$ cat config.mk
export PLATFORM = asap7
export DESIGN_NAME = rv32_mem_stage
export DESIGN_NICKNAME = d
export VERILOG_FILES = /design/src/rtl/rv32_pipeline_pkg.sv /design/src/rtl/rv32_load_align.sv /design/src/rtl/rv32_mem_stage.sv
export SDC_FILE = /design/constraint.sdc
export NUM_CORES = 1
export LEC_CHECK = 0
export BUFFER_PORTS_ARGS = -buffer_cell BUFx4_ASAP7_75t_R
export CAP_MARGIN = 0
export CELL_PAD_IN_SITES_DETAIL_PLACEMENT = 1
export CELL_PAD_IN_SITES_GLOBAL_PLACEMENT = 1
export CORE_UTILIZATION = 45
export CORNER = WC
export CTS_CLUSTER_SIZE = 8
export DETAILED_ROUTE_END_ITERATION = 10
export PLACE_DENSITY = 0.87
export SETUP_SLACK_MARGIN = 50.0
export SLEW_MARGIN = 10
export SYNTH_ARGS = -nofsm -noshare
export SYNTH_HDL_FRONTEND = slang
export SYNTH_SLANG_ARGS = --single-unit
$ cat constraint.sdc
# times in ps, capacitances in fF
create_clock -name clk -period 1210 [get_ports clk]
set_input_delay 242 -clock clk [delete_from_list [all_inputs] [get_ports clk]]
set_output_delay 242 -clock clk [all_outputs]
set_load 1 [all_outputs]
$ cat src/rtl/rv32_pipeline_pkg.sv
// Shared pipeline records, MEM-stage FSM states, funct3 codes and lane helpers.
// RV32_MISALIGN_TRAP_EN selects misaligned-access trapping in the MEM stage.
package rv32_pipeline_pkg;

  typedef struct packed {
    logic [31:0] instruction;
    logic [31:0] alu_result;
    logic [31:0] mem_store_value;
    logic [4:0]  rd;
    logic        regFile_we;
    logic        mem_read;
    logic        mem_write;
  } ex_mem_t;

  typedef struct packed {
    logic [31:0] reg_store_value;
    logic        regFile_we;
    logic [4:0]  rd;
    logic [31:0] instruction;
  } mem_wb_t;

  typedef enum logic [1:0] {IDLE, REQ, RESP} mem_state_t;

  localparam logic [2:0] F3_B  = 3'b000;
  localparam logic [2:0] F3_H  = 3'b001;
  localparam logic [2:0] F3_W  = 3'b010;
  localparam logic [2:0] F3_BU = 3'b100;
  localparam logic [2:0] F3_HU = 3'b101;

  // Effective byte lane: offset bits below the access size are dropped.
  function automatic logic [1:0] lane_off(input logic [2:0] f3, input logic [1:0] off);
    case (f3[1:0])
      2'b00:   return off;
      2'b01:   return {off[1], 1'b0};
      default: return 2'b00;
    endcase
  endfunction

  function automatic logic [3:0] store_be(input logic [2:0] f3, input logic [1:0] lo);
    case (f3[1:0])
      2'b00:   return 4'b0001 << lo;
      2'b01:   return 4'b0011 << lo;
      default: return 4'b1111;
    endcase
  endfunction

  function automatic logic is_misaligned(input logic [2:0] f3, input logic [1:0] off);
    case (f3[1:0])
      2'b01:   return off[0];
      2'b10:   return off != 2'b00;
      default: return 1'b0;
    endcase
  endfunction

endpackage

$ cat src/rtl/rv32_load_align.sv
// Load data lane extraction and sign/zero extension.
module rv32_load_align
  import rv32_pipeline_pkg::*;
(
  input  logic [31:0] rdata_i,
  input  logic [1:0]  off_i,
  input  logic [2:0]  funct3_i,
  output logic [31:0] data_o
);

  logic [1:0]  lo;
  logic [31:0] shifted;

  always_comb begin
    lo      = lane_off(funct3_i, off_i);
    shifted = rdata_i >> {lo, 3'b000};
    case (funct3_i)
      F3_B:    data_o = {{24{shifted[7]}}, shifted[7:0]};
      F3_H:    data_o = {{16{shifted[15]}}, shifted[15:0]};
      F3_BU:   data_o = {24'd0, shifted[7:0]};
      F3_HU:   data_o = {16'd0, shifted[15:0]};
      default: data_o = shifted;
    endcase
  end

endmodule

$ cat src/rtl/rv32_mem_stage.sv
// RV32 MEM stage: pass-through for ALU ops, req/gnt/rvalid handshake for loads/stores.
// Define RV32_MISALIGN_TRAP_EN to retire misaligned accesses without a memory request.
module rv32_mem_stage
  import rv32_pipeline_pkg::*;
(
  input  logic        clk,
  input  logic        rst_n,
  input  ex_mem_t     ex_mem_i,
  input  logic        ex_mem_valid_i,
  output logic        mem_ready_o,
  output mem_wb_t     mem_wb_o,
  output logic        mem_wb_valid_o,
  output logic        dmem_req_o,
  output logic        dmem_we_o,
  output logic [31:0] dmem_addr_o,
  output logic [31:0] dmem_wdata_o,
  output logic [3:0]  dmem_be_o,
  input  logic        dmem_gnt_i,
  input  logic        dmem_rvalid_i,
  input  logic [31:0] dmem_rdata_i,
  output logic        misaligned_o
);

  mem_state_t  state_q, state_d;
  logic [31:0] addr_q, addr_d;
  logic [31:0] wdata_q, wdata_d;
  logic [3:0]  be_q, be_d;
  logic        we_q, we_d;
  logic [2:0]  f3_q, f3_d;
  logic [4:0]  rd_q, rd_d;
  logic        rfwe_q, rfwe_d;
  logic [31:0] instr_q, instr_d;
  mem_wb_t     mem_wb_q, mem_wb_d;
  logic        wb_vld_q, wb_vld_d;

  logic        accept, is_mem, mis_now;
  logic [2:0]  ex_f3;
  logic [1:0]  ex_off, ex_lo;
  logic [31:0] load_data;

  assign ex_f3  = ex_mem_i.instruction[14:12];
  assign ex_off = ex_mem_i.alu_result[1:0];
  assign ex_lo  = lane_off(ex_f3, ex_off);
  assign is_mem = ex_mem_i.mem_read | ex_mem_i.mem_write;
  assign accept = ex_mem_valid_i & mem_ready_o;

`ifdef RV32_MISALIGN_TRAP_EN
  assign mis_now = is_mem & is_misaligned(ex_f3, ex_off);
`else
  assign mis_now = 1'b0;
`endif

  rv32_load_align u_load_align (
    .rdata_i  (dmem_rdata_i),
    .off_i    (addr_q[1:0]),
    .funct3_i (f3_q),
    .data_o   (load_data)
  );

  always_comb begin
    state_d  = state_q;
    addr_d   = addr_q;
    wdata_d  = wdata_q;
    be_d     = be_q;
    we_d     = we_q;
    f3_d     = f3_q;
    rd_d     = rd_q;
    rfwe_d   = rfwe_q;
    instr_d  = instr_q;
    mem_wb_d = mem_wb_q;
    wb_vld_d = 1'b0;
    case (state_q)
      IDLE: if (accept) begin
        if (is_mem && !mis_now) begin
          addr_d  = ex_mem_i.alu_result;
          wdata_d = ex_mem_i.mem_store_value << {ex_lo, 3'b000};
          be_d    = store_be(ex_f3, ex_lo);
          we_d    = ex_mem_i.mem_write;
          f3_d    = ex_f3;
          rd_d    = ex_mem_i.rd;
          rfwe_d  = ex_mem_i.regFile_we;
          instr_d = ex_mem_i.instruction;
          state_d = REQ;
        end else begin
          // ALU ops, and trapped misaligned accesses, retire straight from IDLE.
          mem_wb_d = '{reg_store_value: ex_mem_i.alu_result,
                       regFile_we:      ex_mem_i.regFile_we & ~mis_now,
                       rd:              ex_mem_i.rd,
                       instruction:     ex_mem_i.instruction};
          wb_vld_d = 1'b1;
        end
      end
      REQ: if (dmem_gnt_i) begin
        if (we_q) begin
          mem_wb_d = '{reg_store_value: addr_q, regFile_we: 1'b0,
                       rd: rd_q, instruction: instr_q};
          wb_vld_d = 1'b1;
          state_d  = IDLE;
        end else if (dmem_rvalid_i) begin
          mem_wb_d = '{reg_store_value: load_data, regFile_we: rfwe_q,
                       rd: rd_q, instruction: instr_q};
          wb_vld_d = 1'b1;
          state_d  = IDLE;
        end else begin
          state_d  = RESP;
        end
      end
      RESP: if (dmem_rvalid_i) begin
        mem_wb_d = '{reg_store_value: load_data, regFile_we: rfwe_q,
                     rd: rd_q, instruction: instr_q};
        wb_vld_d = 1'b1;
        state_d  = IDLE;
      end
      default: state_d = IDLE;
    endcase
  end

  always_ff @(posedge clk or negedge rst_n) begin
    if (!rst_n) begin
      state_q  <= IDLE;
      addr_q   <= '0;
      wdata_q  <= '0;
      be_q     <= '0;
      we_q     <= 1'b0;
      f3_q     <= '0;
      rd_q     <= '0;
      rfwe_q   <= 1'b0;
      instr_q  <= '0;
      mem_wb_q <= '0;
      wb_vld_q <= 1'b0;
    end else begin
      state_q  <= state_d;
      addr_q   <= addr_d;
      wdata_q  <= wdata_d;
      be_q     <= be_d;
      we_q     <= we_d;
      f3_q     <= f3_d;
      rd_q     <= rd_d;
      rfwe_q   <= rfwe_d;
      instr_q  <= instr_d;
      mem_wb_q <= mem_wb_d;
      wb_vld_q <= wb_vld_d;
    end
  end

`ifdef RV32_MISALIGN_TRAP_EN
  logic mis_q, mis_d;
  assign mis_d = (state_q == IDLE) & accept & mis_now;
  always_ff @(posedge clk or negedge rst_n) begin
    if (!rst_n) mis_q <= 1'b0;
    else        mis_q <= mis_d;
  end
  assign misaligned_o = mis_q;
`else
  assign misaligned_o = 1'b0;
`endif

  assign mem_ready_o    = (state_q == IDLE);
  assign dmem_req_o     = (state_q == REQ);
  assign dmem_we_o      = we_q;
  assign dmem_addr_o    = {addr_q[31:2], 2'b00};
  assign dmem_wdata_o   = wdata_q;
  assign dmem_be_o      = be_q;
  assign mem_wb_o       = mem_wb_q;
  assign mem_wb_valid_o = wb_vld_q;

endmodule
## Word-level counts from Yosys, hierarchy flattened

Cells that the tools add are included.

- Eq/ne operators: 12
- Shift operators: 4
- Multiplexer cells: 23
- Bitwise logic cells: 2
- Reductions and logical operators: 8

Operator list:

| cell | number |
|---|---|
| 2-to-1 mux 70 bit | 5 |
| case mux 70 bit (3 select lines) | 1 |
| case mux 32 bit (4 select lines) | 1 |
| << shifter 32 x 5 -> 32 bit | 1 |
| >> shifter 32 x 5 -> 32 bit | 1 |
| 2-to-1 mux 2 bit | 6 |
| case mux 2 bit (2 select lines) | 2 |
| case mux 4 bit (2 select lines) | 1 |
| AND reduction 4 bit | 2 |
| == test 2 x 1 -> 1 bit, second input constant | 3 |
| == test 3 bit, second input constant | 2 |
| logical NOT 2 bit | 3 |
| != test 2 x 1 -> 1 bit, second input constant | 3 |
| case mux 2 bit (3 select lines) | 1 |
| 2-to-1 mux 1 bit | 5 |
| != test 2 bit, second input constant | 2 |
| << shifter 1 x 2 -> 4 bit, first input constant | 1 |
| << shifter 2 x 2 -> 4 bit, first input constant | 1 |
| == test 3 x 1 -> 1 bit, second input constant | 1 |
| logical NOT 3 bit | 1 |
| case mux 1 bit (3 select lines) | 1 |
| AND reduction 3 bit | 1 |
| nonzero test 3 bit | 1 |
| == test 2 bit, second input constant | 1 |
| 2 further kinds | 2 |

- Register bits: 183
- Bits of input ports: 141
- Output and inout port bits: 143
- Word-level logic and storage cells: 63

## Longest topological paths before layout

Gate-level depths: netlist (run 1).

- Depth in word-level cells: 8
- Depth in mapped cells: 9
- Mapped depth without buffers: 6

## Cells and area by module

A second synthesis (run 1) with hierarchy kept.

- Cells, all modules: 1189
- Area total of the unflattened synthesis: 160.278 µm²

By module, submodules not included:

| module | instances | cells each | area each (µm²) | seq. area each (µm²) |
|---|---|---|---|---|
| rv32_mem_stage | 1 | 1062 | 147.360 | 68.234 |
| rv32_load_align | 1 | 127 | 12.918 | 0.000 |

## Worst setup path before layout (run 1)

OpenSTA, ideal clock, no wires.

- Path type: input to register
- Start point: input port dmem_gnt_i
- End point: register mem_wb_q, in the netlist mem_wb_o[52]
- Library setup time: 10.6 ps
- Arrival: 574.2 ps
- Data required time: 1199.4 ps
- Slack: 625.2 ps
- Stages on the path: 8
- Path buffers: 2
- Path through: INVx1 -> OA21x2 -> AO21x1 -> BUFx2 -> AO221x1 -> OR4x1 -> OA211x2 -> BUFx6f

- Cells in the longest elaborated chain, start to end: 2

Ends and longest elaborated chain:

| element | RTL line | source |
|---|---|---|
| start, declared | rv32_mem_stage.sv:18 | `input logic dmem_gnt_i,` |
| != test 2 x 1 -> 1 bit (no source line) | -- |  |
| AND reduction 4 bit (no source line) | -- |  |
| end signal, assigned | rv32_mem_stage.sv:141 | `mem_wb_q <= mem_wb_d;` |
| end, declared | rv32_mem_stage.sv:33 | `mem_wb_t mem_wb_q, mem_wb_d;` |

No other way between the ends.
A chain may end at the register's enable or synchronous reset.

## Worst setup path after layout (run 1)

- Start point: register state_q[0]
- End point: output port dmem_req_o

- Cells in the longest elaborated chain, start to end: 1

Ends and longest elaborated chain:

| element | RTL line | source |
|---|---|---|
| start, declared | rv32_mem_stage.sv:24 | `mem_state_t state_q, state_d;` |
| start signal, assigned | rv32_mem_stage.sv:132 | `state_q <= state_d;` |
| == test 2 x 1 -> 1 bit | rv32_mem_stage.sv:159 | `assign dmem_req_o = (state_q == REQ);` |
| end, declared | rv32_mem_stage.sv:13 | `output logic dmem_req_o,` |

No other way between the ends.

==> run metrics, run 1 <==
antenna cells=0; Worst-Skew Late Latency=~130 ps; final worst-path cycle share=0.5503; Leak=between 1.5 and 2 uW; WHS Path Cells=2; CTS tree=built; # resized after CTS=0; Top FF cell, synth=DFFASRHQNx1; Avg Inst Size Synth=0.1400 um^2; largest cells by area after synthesis=DFFASRHQNx1 47%, AO22x1 8.5%, AO21x1 7.8%; DR vias/cell=7.611; TNS Setup=0 ps; initial core utilization=0.4575; Critical Path Fanout Max=12; reg-to-reg endpoint=mem_wb_o[67]$_DFFE_PN0P_; count of pins over their slew limit=0; vias after detailed routing=11.93k; HP Class=flip-flop to flip-flop; simple-gate share of the synthesized area=0.1060; CTS Hold Bufs=0; I/O pin count=284; final setup fails=0; Residual DRC=0; largest net degree at the start of global routing=82; Iteration-0 DRC Markers=roughly 400; wire length per cell=2.609 um; first-pass GRT wire length=6166 um; Critical Path RT=about 970 ps; register area share after synthesis=0.4654; area share of the largest cell type after synthesis=0.4654; GRT Resource Usage Total=0.1211; top cell type by total area after synthesis=DFFASRHQNx1; area share of fa/ha/maj cells after synthesis=0; HPWL Detailed=approximately 2900 um; Syn Inst Count=1,047; worst path arrival time=424 ps; port bufs=280; Syn-to-layout area delta=25.92%; Yosys reg bits=180; crit path launch type=flip-flop; MaxCap Viol Count=0; Clock Pin Slew Worst Setup and Hold Paths=28 ps; CP Capture Type=primary output; worst reg-to-reg setup slack=570 ps; Die ar.=roughly 400 um^2; Synth cell types=29; clk sink count=180; most common cell in the synthesized netlist=INVx1; Rows=66; Die X=20.05 um; worst ir drop on vdd=1.325 mV; TritonRoute pass-1 iters=4; asr flop ratio synth=1.000; Setup Crit Path Kind=flip-flop to primary output; worst-case clock skew=9.374 ps; Power Total=about 650 uW; vias in the first global route=about 11k; RSZ-0062 raised after global routing=false; CTS buffer count=17; htree depth=4; hold path endpoint=dmem_wdata_o[5]$_DFFE_PN0P_; R2R depth=6; combinational family with the most area after synthesis=compound AO/OA/AOI/OAI gates; Commonest cells post-synth=185 x INVx1, 180 x DFFASRHQNx1, 131 x AO21x1; Compound-Gate Fraction of Synth Area=0.3059; Routed WL=approximately 4100 um; Netlist Area Pre-Place=146.6 um^2; Fillers=2,285; Chip Height=around 20 um; core area=320.4 um^2; final hold violation count=0; outcome=finished, final reports clean; Clock Path Buffers=2; yosys warns=1; Final #Nets=1,564; GP Congestion=0.5780; layout cell share with drive strength beyond 1=0.3575; XOR/XNOR share of the synthesized area=0; pwr dens=3530 nW/um^2; Final Critical Period=665.9 ps; Slew Limit Headroom=0.2056; worst flop-to-flop path startpoint=addr_q[1]$_DFFE_PN0P_; measured slew at the worst slew-check pin=~250 ps; hold_sp=dmem_wdata_o[5]$_DFFE_PN0P_; post-CTS setup buffer count=0; post-detailed-route count of antenna-violating nets=0; Highest Clock Rate=1502 MHz; CTS root buf=BUFx4; grt total ovfl=0
## state kept, by name, indices dropped and copies added (netlist names)
register / flops
mem_wb_o: 70
rfwe_q: 1
dmem_be_o: 4
rd_q: 5
mem_wb_valid_o: 1
dmem_we_o: 1
dmem_wdata_o: 32
instr_q: 30
state_q: 2
addr_q: 32
f3_q: 2
## cells by family (layout without fill, tap and decap cells)
family,count (synthesis),count (layout)
AND/OR/NAND/NOR,175,175
other,2,183
flip-flops,180,180
AO/OA/AOI/OAI,380,380
buffers and inverters,310,517
## worst max-delay path, cell delays in order, from the launching register on
cell,delay [ps]
DFFASRHQNx1,122
INVx1,46
AND2x2,71
BUFx4,56
## cell type report
type / count / area [um^2] / share of cell area
clock inverter: 8 / 0.9914 / 0.005371
tap: 132 / 3.849 / 0.02085
inverter: 187 / 8.267 / 0.04478
tie: 183 / 8.004 / 0.04336
clock buffer: 23 / 4.301 / 0.02330
sequential: 180 / 68.23 / 0.3696
multi-input combinational: 555 / 60.39 / 0.3271
timing repair buffer: 299 / 30.56 / 0.1655
## placed cells by master, fill, tap and decap left out, types with 3 or more instances in the layout
cell type | Yosys | layout
OA31x2 | 10 | 10
OA22x2 | 17 | 17
AND5x1 | 3 | 3
AND2x2 | 101 | 101
TIEHIx1 | 1 | 180
AO221x1 | 59 | 59
AO32x1 | 17 | 17
NOR2x1 | 3 | 3
INVx5 | 1 | 3
TIELOx1 | 1 | 3
BUFx10 | 0 | 19
OA211x2 | 17 | 17
INVx3 | 1 | 3
NAND2x1 | 5 | 5
BUFx2 | 114 | 15
OA21x2 | 27 | 27
DFFASRHQNx1 | 180 | 180
BUFx3 | 0 | 3
BUFx4 | 0 | 280
AO22x1 | 95 | 95
OR3x1 | 4 | 4
AO21x1 | 131 | 131
OR2x2 | 9 | 9
OR4x1 | 9 | 9
AND3x1 | 40 | 40
AOI21x1 | 3 | 3
INVx1 | 185 | 185
## worst max path at each step
stage | start | to | slack (ps) | cells past startpoint
after detailed placement | dmem_rvalid_i | mem_wb_o[41]$_DFFE_PN0P_ | 476 | 8
after CTS | state_q[0]$_DFFE_PN0P_ | dmem_req_o | 547 | 3
after global placement | dmem_rvalid_i | mem_wb_o[41]$_DFFE_PN0P_ | 485 | 8
after global routing | state_q[0]$_DFFE_PN0P_ | dmem_req_o | 527 | 3
final | state_q[0]$_DFFE_PN0P_ | dmem_req_o | 544 | 3
after floorplan | dmem_gnt_i | mem_wb_o[52]$_DFFE_PN0P_ | 625 | 8
## stage by stage
stage | worst slack, ps | cell area, um^2 | std cells | hold WS, ps | util
after global placement | 485.2 | 178.7 | 1534 | 99.45 | 0.5577
after CTS | 546.7 | 184.0 | 1565 | 100.5 | 0.5743
after floorplan | 625.2 | 154.5 | 1228 | 98.39 | -
final | 544.1 | 184.6 | 1567 | 100.1 | 0.5761
after detailed placement | 476.3 | 178.7 | 1534 | 100.3 | 0.5577
after global routing | 526.9 | 184.6 | 1567 | 102.7 | 0.5761
## per-layer routing
metal  routed length (um)  track usage
M2                   1422       0.2774
M3                   1991       0.2414
M4                    450      0.03165
M5                    223      0.04445
M6                      0            0
M7                      0            0
## power by group
group          internal [uW]  switching [uW]  leakage (uW)
combinational            167             141          1.26
clock                   60.2            53.3         0.101
sequential               211            18.0         0.427
(Power assumes the default switching activity.)
==> run 2, diff against run 1 <==
Settings changed: CORE_UTILIZATION 45 to 43, PLACE_DENSITY 0.87 to 0.84.
Clock period 1210 ps to 660 ps, I/O delays scaled along.
==> run metrics, run 2 (synthesized netlist as in run 1, its figures left out) <==
outcome=finished, final reports clean; CTS tree=built; clk sink count=180 (unchanged); Routed WL=4093 um (+0.12%); vias after detailed routing=11.71k (-1.8%); core area=338.1 um^2 (+5.5%); Largest register FFs=70 (unchanged); clock power share=0.174 (about the same); Comb power frac=0.472 (-0.002); Worst Setup SP=addr_q[1]$_DFFE_PN0P_; initial core utilization=0.4336 (-0.02387); CTS root buf=BUFx4; Iteration-0 DRC Markers=387 (-2.5%); Clock Path Buffers=2 (unchanged); Highest Clock Rate=~1700 MHz; commonest non-fill, non-tap cell in the layout=BUFx4; CP Capture Type=flip-flop; Clock Pin Slew Worst Setup and Hold Paths=27 ps (about the same); Die ar.=418.8 um^2 (+4.2%); RSZ-0062 raised after global routing=false; worst-case clock skew=7.589 ps (-1.785 ps); Syn-to-layout area delta=25.96% (about the same); switching pwr=384.9 uW (+82%); Critical Path Fanout Max=13 (+1); R2R depth=6 (unchanged); M2 WL=1418 um (-0.28%); port bufs=280 (unchanged); WL M3=2000 um (+0.45%); vias in the first global route=11.22k (+2.1%); htree depth=4 (unchanged); Leak=1.793 uW (+0.28%); DR vias/cell=7.447 (-2.2%); first-pass GRT wire length=6152 um (-0.23%); GRT Resource Usage Total=0.1185 (-0.002616); HPWL Detailed=2983 um (+2.0%); Final Critical Period=575.1 ps; Worst-Skew Late Latency=128 ps (about the same); worst flop-to-flop path startpoint=addr_q[1]$_DFFE_PN0P_; Rows=68 (+3.0%); grt total ovfl=0 (unchanged); CTS Hold Bufs=0 (unchanged); Fillers=2,407 (+5.3%); Chip Height=20.46 um (+2.1%); TNS Setup=0 ps (unchanged); crit path launch type=flip-flop; largest net degree at the start of global routing=92 (+12%); reg-to-reg endpoint=mem_wb_o[66]$_DFFE_PN0P_; Int Power=800.1 uW (+83%); # resized after CTS=0 (unchanged); antenna cells=0 (unchanged); wire length per cell=2.602 um (-0.26%); pwr dens=6427 nW/um^2 (+82%); post-detailed-route count of antenna-violating nets=0 (unchanged); Die X=20.46 um (+2.1%); final worst-path cycle share=0.8713; count of pins over their slew limit=0 (unchanged); layout cell share with drive strength beyond 1=0.3584 (+0.0008942); TritonRoute pass-1 iters=5 (+1); worst reg-to-reg setup slack=85 ps (-485 ps); CTS buffer count=17 (unchanged); MaxCap Viol Count=0 (unchanged); worst path arrival time=671 ps (+247 ps); M4 wire len=433 um (-3.8%); final setup fails=0 (unchanged); Seq pwr share=0.354 (+0.003); I/O pin count=284 (unchanged); Sw Ratio=0.3243 (-0.001011); measured slew at the worst slew-check pin=276.2 ps (+22.02 ps); Final #Nets=1,565 (+0.064%); final hold violation count=0 (unchanged); Slew Limit Headroom=0.1368 (-0.06880); HP Class=input pin to async pin; Critical Path RT=756 ps (-212 ps); final non-filler cell total=1,573 (+0.38%); CP endpoint=mem_wb_o[66]$_DFFE_PN0P_; GP Congestion=0.5670 (-1.9%); most frequent cells in the layout=280 x BUFx4, 185 x INVx1, 180 x DFFASRHQNx1, 180 x TIEHIx1, 131 x AO21x1; Setup Crit Path Kind=flip-flop to flip-flop; worst ir drop on vdd=2.170 mV (+64%); Cells after DPL=1,541 (+0.46%); Residual DRC=0 (unchanged); post-CTS setup buffer count=0 (unchanged)
## run 2: through the flow
stage          power [uW]  utilization  hold slack [ps]  cell area [um^2]  setup slack, ps
4_1_cts              1193       0.5462            29.58             184.7            92.50
3_5_place_dp        987.7       0.5312            100.3             179.6            95.49
5_1_grt              1231       0.5462            23.07             184.7            72.30
6_report             1187       0.5462            24.20             184.7            84.94
2_1_floorplan       796.4            -            98.39             154.5            162.0
3_3_place_gp        979.1       0.5312            99.46             179.6            103.5
## run 2: worst max-delay path, stage by stage (launching register included)
cell and delay, ps:
DFFASRHQNx1 107, INVx1 79, AND3x1 68, OR2x2 34, AND5x1 129, OR2x2 83, OA21x2 40
## run 2: worst min-delay path by stage
stage | slack [ps] | start | depth (start not counted) | to
after detailed placement | 100 | dmem_wdata_o[2]$_DFFE_PN0P_ | 2 | dmem_wdata_o[2]$_DFFE_PN0P_
after floorplan | 98 | instr_q[0]$_DFFE_PN0P_ | 2 | instr_q[0]$_DFFE_PN0P_
after global placement | 99 | dmem_wdata_o[1]$_DFFE_PN0P_ | 2 | dmem_wdata_o[1]$_DFFE_PN0P_
after global routing | 23 | rst_n | 1 | mem_wb_o[0]$_DFFE_PN0P_
final | 24 | rst_n | 1 | mem_wb_o[0]$_DFFE_PN0P_
after CTS | 30 | rst_n | 1 | mem_wb_o[0]$_DFFE_PN0P_
## run 2: layout make-up
class | count | area (um^2) | area share
sequential | 180 | 68.23 | 0.3695
multi-input combinational | 555 | 60.39 | 0.3270
timing repair buffer | 300 | 30.72 | 0.1664
inverter | 187 | 8.267 | 0.04477
tie | 183 | 8.004 | 0.04335
clock buffer | 22 | 4.228 | 0.02290
tap | 136 | 3.966 | 0.02148
clock inverter | 10 | 0.8456 | 0.004580
## run 2: metal layers
metal / part of all wire / up-vias / track usage
M7: 0 / - / 0
M4: 0.11 / 216 / 0.04465
M1: - / 4158 / -
M5: 0.059 / 0 / 0.04006
M2: 0.35 / 6512 / 0.2542
M6: 0 / 0 / 0
M3: 0.49 / 828 / 0.2424
## run 2: power by group through the flow
stage               combinational (uW)  clock [uW]  sequential (uW)
finish                             560         206              420
global route                       590         216              425
CTS                                564         208              421
detailed placement                 561           0              426
global placement                   555           0              424
floorplan                          376           0              420
==> run 3, diff against run 2 <==
Settings changed: GPL_TIMING_DRIVEN set to 0.
==> run metrics, run 3 (synthesized netlist as in run 1, its figures left out) <==
outcome=finished, final reports clean; Setup Crit Path Kind=flip-flop to primary output; CTS buffer count=17 (unchanged); pwr dens=6478 nW/um^2 (+0.80%); largest net degree at the start of global routing=71 (-23%); worst hold slack=19.35 ps (-4.850 ps); Sw Ratio=0.3198 (-0.004542); GRT Resource Usage Total=0.1292 (+0.01071); CP Capture Type=primary output; Critical Path Fanout Max=10 (-3); wire length per cell=2.657 um (+2.1%); first-pass GRT wire length=6599 um (+7.3%); Rows=68 (unchanged); antenna cells=0 (unchanged); switching pwr=400.7 uW (+4.1%); Int Power=850.5 uW (+6.3%); post-CTS setup buffer count=0 (unchanged); vias after detailed routing=12.35k (+5.4%); Syn-to-layout area delta=31.94%; Largest register FFs=70 (unchanged); Clock Pin Slew Worst Setup and Hold Paths=26 ps (about the same); dpl cell area=187.9 um^2 (+4.7%); Critical Path RT=528 ps (-228 ps); final worst-path cycle share=0.8656 (-0.005738); Chip Height=20.46 um (unchanged); I/O pin count=284 (unchanged); htree depth=4 (unchanged); worst-case clock skew=8.964 ps (+1.374 ps); Final Critical Period=571.3 ps (-3.787 ps); Routed WL=4459 um (+8.9%); count of pins over their slew limit=0 (unchanged); TritonRoute pass-1 iters=4 (-1); final instance area=193.4 um^2 (+4.8%); CP endpoint=dmem_req_o; Iteration-0 DRC Markers=352 (-9.0%); most frequent cells in the layout=279 x BUFx4, 185 x INVx1, 180 x DFFASRHQNx1, 180 x TIEHIx1, 131 x AO21x1; post-detailed-route count of antenna-violating nets=0 (unchanged); CTS tree=built; final setup fails=0 (unchanged); layout cell share with drive strength beyond 1=0.4021 (+0.04369); DR vias/cell=7.359 (-1.2%); CTS root buf=BUFx4; port bufs=279 (-0.36%); measured slew at the worst slew-check pin=180.2 ps (-96.05 ps); initial core utilization=0.4336 (unchanged); commonest non-fill, non-tap cell in the layout=BUFx4; Die ar.=418.8 um^2 (unchanged); worst flop-to-flop path startpoint=state_q[0]$_DFFE_PN0P_; grt total ovfl=0 (unchanged); TNS Setup=0 ps (unchanged); worst reg-to-reg setup slack=104 ps (+19 ps); final non-filler cell total=1,678 (+6.7%); Worst-Skew Late Latency=131 ps (+3 ps); Worst Setup SP=state_q[0]$_DFFE_PN0P_; Cells after DPL=1,645 (+6.7%); HPWL Detailed=3448 um (+16%); vias in the first global route=11.71k (+4.3%); worst ir drop on vdd=1.977 mV (-8.9%); MaxCap Viol Count=0 (unchanged); Slew Limit Headroom=0.4369 (+0.3002); Leak=1.943 uW (+8.4%); HP Class=input pin to async pin; Clock Path Buffers=2 (unchanged); crit path launch type=flip-flop; Final #Nets=1,670 (+6.7%); reg-to-reg endpoint=mem_wb_o[13]$_DFFE_PN0P_; Comb power frac=0.491 (+0.019); final hold violation count=0 (unchanged); Highest Clock Rate=1750 MHz (+0.66%); clock power share=0.174 (about the same); RSZ-0062 raised after global routing=false; Residual DRC=0 (unchanged); worst path arrival time=439 ps (-232 ps); clk sink count=180 (unchanged); Seq pwr share=0.335 (-0.019); GP Congestion=0.5658 (-0.21%); R2R depth=7 (+1); CTS Hold Bufs=1 (+1); core area=338.1 um^2 (unchanged); Die X=20.46 um (unchanged); # resized after CTS=0 (unchanged); post-layout util=0.5721 (+0.02596)
-- run 3: changes by cell type in the layout (fill, tap and decap cells not counted) --
cell    change
BUFx24      +2
INVx6       -1
BUFx4       -1
INVx4       -1
BUFx6f      +4
INVx3       -2
BUFx3       -2
BUFx5       -5
BUFx8       +2
INVx5       -1
BUFx2     +108
BUFx10      +2
-- run 3: layout make-up --
class                           instances  area (um^2)
Buffer                                123        9.623
Clock buffer                           27        5.030
Clock inverter                          5       0.3937
Fill cell                            2470        144.6
Inverter                              187        8.267
Multi-Input combinational cell        555        60.39
Sequential cell                       180        68.23
Tap cell                              136        3.966
Tie cell                              183        8.004
Timing Repair Buffer                  282        29.52
-- run 3: power groups by stage --
stage / Sequential, uW / Combinational (uW) / Clock (uW)
2_1_floorplan: 420 / 376 / 0
3_3_place_gp: 424 / 605 / 0
3_5_place_dp: 426 / 613 / 0
4_1_cts: 420 / 617 / 219
5_1_grt: 425 / 645 / 228
6_report: 420 / 615 / 218
-- run 3: per-layer routing --
layer | wire length [um] | global-route usage | up-vias
M1 | - | - | 4368
M2 | 1547 | 0.2821 | 6817
M3 | 2157 | 0.2599 | 914
M4 | 472 | 0.04380 | 245
M5 | 282 | 0.04921 | 4
M6 | 0 | 0 | 0
M7 | 0 | 0 | -
-- run 3: worst min-delay path by stage --
stage                            startpoint                       end  cells past startpoint
CTS                                   rst_n  mem_wb_o[31]$_DFFE_PN0P_                      2
finish                                rst_n   mem_wb_o[0]$_DFFE_PN0P_                      2
global route                          rst_n   mem_wb_o[0]$_DFFE_PN0P_                      2
detailed placement      rd_q[4]$_DFFE_PN0P_       rd_q[4]$_DFFE_PN0P_                      2
floorplan            instr_q[0]$_DFFE_PN0P_    instr_q[0]$_DFFE_PN0P_                      2
global placement    instr_q[19]$_DFFE_PN0P_   instr_q[19]$_DFFE_PN0P_                      2
-- run 3: critical path, stage by stage (launching register included) --
cell,delay [ps]
DFFASRHQNx1,118
INVx1,43
AND2x2,45
BUFx2,51
BUFx4,51
-- run 3: stage by stage --
stage | total power [uW] | setup WS, ps
global route | 1297 | 65.03
CTS | 1257 | 86.01
global placement | 1029 | 87.36
detailed placement | 1039 | 84.84
finish | 1253 | 88.73
floorplan | 796.4 | 162.0
